===== src/rtl/cpx_stream_arbiter.sv =====
// rtl/cpx_stream_arbiter.sv - packet-atomic two-source CPX word-stream arbiter (optional CPX_ARB_STRICT_PRIO_EN)
module cpx_stream_arbiter #(
    parameter int PKT_WORDS = 8,
    parameter int CNT_W     = 16
) (
    input  logic             gclk,
    input  logic             grst_l,
    input  logic             src0_valid,
    input  logic [31:0]      src0_data,
    output logic             src0_ready,
    input  logic             src1_valid,
    input  logic [31:0]      src1_data,
    output logic             src1_ready,
    output logic             cpx_valid,
    output logic [31:0]      cpx_data,
    output logic             cpx_ctl_valid,
    output logic [31:0]      cpx_ctl_data,
    input  logic             cpx_stall,
    output logic [1:0]       grant,
    output logic [CNT_W-1:0] pkt_cnt
);

    localparam int IDX_W = $clog2(PKT_WORDS);
    localparam logic [IDX_W-1:0] LAST_IDX = IDX_W'(PKT_WORDS - 1);

    typedef enum logic {
        ST_IDLE,
        ST_XFER
    } state_t;

    state_t           state_q, state_d;
    logic [1:0]       grant_q, grant_d;
    logic             last_q, last_d;
    logic [IDX_W-1:0] idx_q, idx_d;
    logic [CNT_W-1:0] cnt_q;
    logic             out_valid_q;
    logic [31:0]      out_data_q;
    logic [31:0]      out_ctl_q;

    logic             out_free;
    logic             accept;
    logic [31:0]      word;

    // The output register can take a new word when it is empty or its word leaves this cycle.
    // grant_q is 00 outside XFER, so both readies are 0 while idle.
    assign out_free   = !out_valid_q | !cpx_stall;
    assign src0_ready = grant_q[0] & out_free;
    assign src1_ready = grant_q[1] & out_free;
    assign accept     = ((grant_q[0] & src0_valid) | (grant_q[1] & src1_valid)) & out_free;
    assign word       = grant_q[1] ? src1_data : src0_data;

    assign cpx_valid     = out_valid_q;
    assign cpx_ctl_valid = out_valid_q;
    assign cpx_data      = out_data_q;
    assign cpx_ctl_data  = out_ctl_q;
    assign grant         = grant_q;
    assign pkt_cnt       = cnt_q;

    // State, grant, round-robin pointer and word index registers.
    always_ff @(posedge gclk) begin
        if (!grst_l) begin
            state_q <= ST_IDLE;
            grant_q <= 2'b00;
            last_q  <= 1'b1;
            idx_q   <= '0;
        end else begin
            state_q <= state_d;
            grant_q <= grant_d;
            last_q  <= last_d;
            idx_q   <= idx_d;
        end
    end

    // Arbitration in IDLE; packet word counting and release of the grant in XFER.
    always_comb begin
        state_d = state_q;
        grant_d = grant_q;
        last_d  = last_q;
        idx_d   = idx_q;
        case (state_q)
            ST_IDLE: begin
                if (src0_valid | src1_valid) begin
                    state_d = ST_XFER;
`ifdef CPX_ARB_STRICT_PRIO_EN
                    grant_d = src0_valid ? 2'b01 : 2'b10;
`else
                    if (src0_valid & src1_valid)
                        grant_d = last_q ? 2'b01 : 2'b10;
                    else
                        grant_d = src0_valid ? 2'b01 : 2'b10;
`endif
                end
            end
            ST_XFER: begin
                if (accept) begin
                    idx_d = idx_q + IDX_W'(1);
                    if (idx_q == LAST_IDX) begin
                        idx_d   = '0;
                        last_d  = grant_q[1];
                        grant_d = 2'b00;
                        state_d = ST_IDLE;
                    end
                end
            end
            default: begin
                state_d = ST_IDLE;
                grant_d = 2'b00;
            end
        endcase
    end

    // Registered output stage: load on accept, hold while stalled, drain when the word leaves.
    always_ff @(posedge gclk) begin
        if (!grst_l) begin
            out_valid_q <= 1'b0;
            out_data_q  <= '0;
            out_ctl_q   <= '0;
        end else if (accept) begin
            out_valid_q <= 1'b1;
            out_data_q  <= word;
            out_ctl_q   <= (idx_q == '0) ? 32'hFFFF_FFFF : 32'h0000_0000;
        end else if (!cpx_stall) begin
            out_valid_q <= 1'b0;
        end
    end

    // Completed-packet counter, bumped when the final word of a packet is accepted.
    always_ff @(posedge gclk) begin
        if (!grst_l)
            cnt_q <= '0;
        else if (accept && idx_q == LAST_IDX)
            cnt_q <= cnt_q + CNT_W'(1);
    end

endmodule


===== config.mk =====
export PLATFORM = ihp-sg13g2
export DESIGN_NAME = cpx_stream_arbiter
export DESIGN_NICKNAME = d
export VERILOG_FILES = /design/src/rtl/cpx_stream_arbiter.sv
export SDC_FILE = /design/constraint.sdc
export NUM_CORES = 1
export LEC_CHECK = 0
export BUFFER_PORTS_ARGS = -buffer_cell sg13g2_buf_2
export CAP_MARGIN = 20
export CELL_PAD_IN_SITES_DETAIL_PLACEMENT = 0
export CELL_PAD_IN_SITES_GLOBAL_PLACEMENT = 1
export CORE_UTILIZATION = 35
export DETAILED_ROUTE_END_ITERATION = 16
export HOLD_SLACK_MARGIN = 0.12
export PLACE_DENSITY = 0.8
export SYNTH_ARGS = -nofsm -noshare
export SYNTH_HDL_FRONTEND = slang
export SYNTH_SLANG_ARGS = --single-unit

===== constraint.sdc =====
create_clock -name gclk -period 3.4 [get_ports gclk]
set_input_delay 0.68 -clock gclk [delete_from_list [all_inputs] [get_ports gclk]]
set_output_delay 0.68 -clock gclk [all_outputs]
set_load 0.01 [all_outputs]

==> results of run 1 <==
## logic make-up after synthesis
kind of cell,Yosys count
AO/OA/AOI/OAI,34
multiplexers,32
flip-flops,57
XOR/XNOR,7
buffers and inverters,68
other,1
AND/OR/NAND/NOR,161
## worst reg2reg max path, delay by kind of cell, from the launching register on
family        cells  stage delay [ns]
simple gates      2             0.18
mux               1             0.21
flops             1             0.22
buf+inv           3             0.71
## synth_stat cells, types with 3 or more instances
master and instances:
nor2_1 42, buf_1 52, nand2_1 9, or3_1 6, or4_1 5, a21oi_1 17
inv_1 10, nand3_1 6, and4_1 3, nor3_1 68, nor4_1 3, dfrbpq_1 57
xnor2_1 7, nand4_1 7, and2_1 4, mux2_1 32, o21ai_1 16
## per-layer routing
metal	wire, um	share of wire	track usage
Metal2	8560	0.62	0.199
Metal3	5120	0.37	0.0937
Metal4	70	0.0051	0
Metal5	0	0	0
## through the flow
stage / power, mW / area [um2] / cells / worst slack (ns) / hold slack (ns)
2_1_floorplan: 1.08 / 6200 / 416 / 1.45 / 0.307
3_5_place_dp: 1.16 / 7380 / 548 / 1.44 / 0.305
3_3_place_gp: 1.16 / 7380 / 548 / 1.50 / 0.302
6_report: 1.72 / 7810 / 572 / 1.41 / 0.312
5_1_grt: 1.78 / 7810 / 572 / 1.27 / 0.336
4_1_cts: 1.73 / 7810 / 572 / 1.39 / 0.314
## cell type report
cell class                 count  area, um2
fill                         974       8170
sequential                    57       2790
multi-input combinational    234       2470
timing repair buffer         190       1660
tie                           57        414
clock buffer                  17        392
inverter                      10       54.4
clock inverter                 7       38.1
## where the power goes
| part | internal (mW) | switching, mW | total (mW) |
|---|---|---|---|
| clock network | 0.360 | 0.204 | 0.564 |
| registers | 0.949 | 0.0126 | 0.962 |
| logic | 0.0928 | 0.0982 | 0.191 |
## registers in the layout, summed over array words and instances (netlist names)
signal         count
cpx_ctl_data       1
cpx_data          32
last_q             1
cpx_ctl_valid      1
state_q            1
grant              2
idx_q              3
pkt_cnt           16
## worst paths after layout
| path | to | startpoint | slack [ns] | depth (start not counted) |
|---|---|---|---|---|
| worst min register to register | cpx_data[4] | cpx_data[4] | 0.31 | 2 |
| worst max-delay path | cpx_ctl_data[14] | cpx_ctl_data[30] | 1.41 | 5 |
| worst max register to register | cpx_data[10] | grant[1] | 1.95 | 6 |
| worst min-delay path | cpx_data[4] | cpx_data[4] | 0.31 | 2 |
==> results by group, run 1 <==
Global routing
  • Gr ovfl total: 0
  • GRT Util Overall: 0.0702
  • Pin count of the biggest net entering global routing: 17
  • Vias in the first global route: 3074
  • Global-route wire length before repair: 20.9 mm
  • Antenna violations before repair: 0

Run
  • Max Cap Violations: 0

Setup path
  • Cell Chain, Critical Path: buf_1 -> buf_1 -> buf_1 -> buf_1 -> buf_2
  • Crit path top cell by count: buf_1
  • CP required: 2.72 ns
  • Crit path arrival time: 1.31 ns
  • Worst path bufs/invs: 5
  • CP startpoint kind: flip-flop
  • Slowest CP cell: dfrbpq_1
  • Slowest stage delay, CP: 0.23 ns
  • Crit Path Category: flip-flop to output pin
  • CP endpoint kind: output pin
  • Worst-path fanout max: 8
  • CP top delay family: buffers and inverters

Final layout
  • Synthesis-to-finish area growth: 34.9%
  • Final Util: 0.489
  • Most common cell after layout, fill and taps aside: buf_2
  • # nets final: 636
  • Ant diodes: 0
  • Layout cell share with drive strength beyond 1: 0.302
  • Most frequent cells in the layout: buf_2, nor3_1, dfrbpq_1, tiehi, nor2_1

Die
  • Die area: 26800 um2
  • Die Ht: 164 um
  • Top-level I/O count: 155
  • Row cnt: 33
  • Tap Cells: 0
  • Starting density of the core: 0.362
  • Core footprint: 16000 um2
  • Horiz. Die Dim: 164 um

Clocking
  • TritonCTS clock tree: built
  • CTS sink cnt: 57
  • Worst-path clk slew: 0.03 ns
  • Hold_buf cts: 0
  • Clock buffer depth: 2
  • Post-CTS Setup Bufs: 0
  • CTS H-Tree Depth: 4
  • Clock Latency Late Sink: 0.33 ns
  • CTS root buf: buf_4
  • Post-CTS sizing: 0
  • Inserted Clock Buffers: 17

Timing
  • Shortest period the worst path allows: 1.99 ns
  • Max Clk Rate: 503 MHz
  • Fin. Hold Viols: 0
  • Fin Setup TNS: 0 ns
  • Pins Over Slew Limit: 0
  • Final Skew: 0.00404 ns
  • Slew @ Worst Pin: 0.267 ns
  • Final setup viols: 0
  • Fin crit share: 0.585
  • Max-fanout violation count: 1
  • Unrepaired setup endpoints after global routing: no
  • Slew headroom: 0.893

Yosys
  • Fraction of synthesized cell area in xor and xnor cells: 0.0175
  • Seq/Total Area, Yosys: 0.482
  • Dominant cells by area after synthesis: dfrbpq_1, nor3_1, mux2_1, buf_1, nor2_1
  • Top FF cell, synth: dfrbpq_1
  • Simple-gate share of the synthesized area: 0.254
  • Post-synthesis compound-gate area fraction: 0.0536
  • Syn_area_per_cell: 16.1 um2
  • Post-Syn Area: 5790 um2
  • Post-synth top area cell: dfrbpq_1
  • Syn. warnings: 1
  • Post-synth cell types: 27
  • Largest family of logic cells by synthesized area: simple AND/OR/NAND/NOR gates
  • #FFs+latches synth: 57
  • Synth Instances: 360
  • Share of the synthesized area in the top cell type: 0.482
  • Mux cell area share after synthesis: 0.100

Routing
  • Total number of vias: 2952
  • Wire per inst: 24.0 um
  • DR pass1 iterations: 4
  • DRT iter0 DRCs: 131
  • Total Wirelength: 13.8 mm
  • DRC: 0
  • Vias per cell: 5.16
  • Post-DRT Antenna Nets: 0

Pwr
  • Leak Pwr: 548 nW
  • Power per cell area: 220 nW/um2
  • Maximum vdd ir drop: 4.35 mV

Min path
  • Hold crit path type: flip-flop to flip-flop

Place
  • GPL Wtd Cong: 0.481
  • Final HPWL DP: 11.5 mm
  • Number of I/O port buffers: 154

Run status
  • Failing checks: max-fanout violations
  • Outcome: finished, violations left
No activity file was read; power rests on OpenSTA's default activity.
==> run 2, diff against run 1 <==
Settings changed: CORE_UTILIZATION 35 to 34, PLACE_DENSITY 0.8 to 0.81.
Clock period 3.4 ns to 1.75 ns, I/O delays scaled along.
==> results by group, run 2 (synthesis results as in run 1) <==
Die
  • Starting density of the core: 0.346
  • Horiz. Die Dim: 166 um
  • Core footprint: 16700 um2
  • Die Ht: 166 um
  • Row cnt: 34
  • Top-level I/O count: 155
  • Tap Cells: 0
  • Die area: 27400 um2

Setup path
  • FF-to-FF Start: idx_q[0]
  • R2r setup slk: 0.40 ns
  • Worst-path fanout max: 8
  • CP startpoint kind: flip-flop
  • CP required: 1.40 ns
  • FF-to-FF End: pkt_cnt[11]
  • Worst r2r path cells: 5
  • Crit Path Category: flip-flop to output pin
  • CP endpoint kind: output pin
  • Crit path arrival time: 1.21 ns

Place
  • Post-place setup slack: 0.272 ns
  • GPL Wtd Cong: 0.483
  • Final HPWL DP: 11.6 mm
  • Number of I/O port buffers: 154
  • # placed instances: 560

Final layout
  • Synthesis-to-finish area growth: 36.5%
  • Final Util: 0.473
  • Layout cell share with drive strength beyond 1: 0.298
  • Most frequent cells in the layout: buf_2, nor3_1, dfrbpq_1, tiehi, buf_1
  • Max FFs per register: 32
  • # nets final: 648
  • FILL cells: 1020
  • Seq. cell area: 2790 um2
  • Ant diodes: 0
  • Multi-input logic area: 2470 um2
  • Most common cell after layout, fill and taps aside: buf_2
  • Final non-filler cell total: 584

Clocking
  • TritonCTS clock tree: built
  • CTS sink cnt: 57
  • CTS root buf: buf_4
  • Post-CTS Setup Bufs: 0
  • Inserted Clock Buffers: 17
  • Hold_buf cts: 0
  • Worst-path clk slew: 0.03 ns
  • Clock buffer depth: 2
  • Post-CTS sizing: 0
  • CTS H-Tree Depth: 4
  • Clock Latency Late Sink: 0.33 ns

Routing
  • Routed length on Metal2: 8.09 mm
  • Total number of vias: 3048
  • Metal3 routed WL: 5.53 mm
  • DR pass1 iterations: 4
  • WL Metal4: 279 um
  • Wire per inst: 23.8 um
  • Vias per cell: 5.22
  • DRT iter0 DRCs: 116
  • Post-DRT Antenna Nets: 0
  • Total Wirelength: 13.9 mm
  • DRC: 0

Timing
  • Final setup viols: 0
  • Max-fanout violation count: 1
  • Max Clk Rate: 640 MHz
  • Unrepaired setup endpoints after global routing: no
  • Fin crit share: 0.893
  • Fin. Hold Viols: 0
  • Shortest period the worst path allows: 1.56 ns
  • Fin Setup TNS: 0 ns
  • Final Skew: 0.00366 ns
  • Pins Over Slew Limit: 0
  • Slew headroom: 0.894
  • Setup ws final: 0.186 ns
  • Slew @ Worst Pin: 0.266 ns

Global routing
  • Global-route wire length before repair: 20.8 mm
  • Gr ovfl total: 0
  • Antenna violations before repair: 0
  • Vias in the first global route: 3091
  • GRT Util Overall: 0.0682
  • Pin count of the biggest net entering global routing: 17

Min path
  • WHS Endpoint: last_q
  • Worst hold stages: 2
  • Min-delay src: grst_l
  • Hold crit path type: primary input to flip-flop

Pwr
  • Power per cell area: 423 nW/um2
  • Leak Pwr: 592 nW
  • Design Power: 3.34 mW
  • Maximum vdd ir drop: 5.46 mV

Run
  • Max Cap Violations: 0

Run status
  • Outcome: finished, violations left
  • Failing checks: max-fanout violations
## run 2: cell count changes in the layout (fill, tap and decap cells not counted), sizes merged
cell / delta
buf: +12
## run 2: cell type report
cell class	instances	area share
flip-flops and latches	57	0.353
multi-input cells	234	0.312
repair buffers	202	0.221
tie cells	57	0.0523
clock buffers	17	0.0496
inverters	10	0.00689
clock inverters	7	0.00482
## run 2: report_power, final
part           internal [mW]  total [mW]  switching, mW
Sequential              1.84        1.87         0.0247
Clock                  0.698        1.09          0.392
Combinational          0.185       0.379          0.194
## run 2: worst max-delay path: stages (launching register included)
cell and delay, ns:
dfrbpq_1 0.22, and2_1 0.18, buf_1 0.18, buf_1 0.17, nor2b_1 0.06, buf_2 0.09
## run 2: routing by layer
metal | vias to the layer above | global-route usage | part of all wire
Metal1 | 1658 | - | -
Metal2 | 1344 | 0.189 | 0.58
Metal3 | 46 | 0.0945 | 0.40
Metal4 | 0 | 0 | 0.020
Metal5 | - | 0 | 0
## run 2: metrics by stage
step | hold slack, ns | cell area (um2)
finish | 0.194 | 7900
detailed placement | 0.306 | 7470
floorplan | 0.307 | 6200
CTS | 0.182 | 7900
global route | 0.181 | 7900
global placement | 0.302 | 7470
## run 2: how the worst max path moves through the flow
stage	startpoint	endpoint	slack [ns]
after floorplan	cpx_stall	src0_ready	0.46
after global placement	src1_valid	pkt_cnt[6]	0.33
after detailed placement	src1_valid	cpx_data[4]	0.27
after CTS	cpx_ctl_valid	src1_ready	0.17
after global routing	cpx_ctl_valid	src1_ready	0.07
final	cpx_ctl_valid	src1_ready	0.19
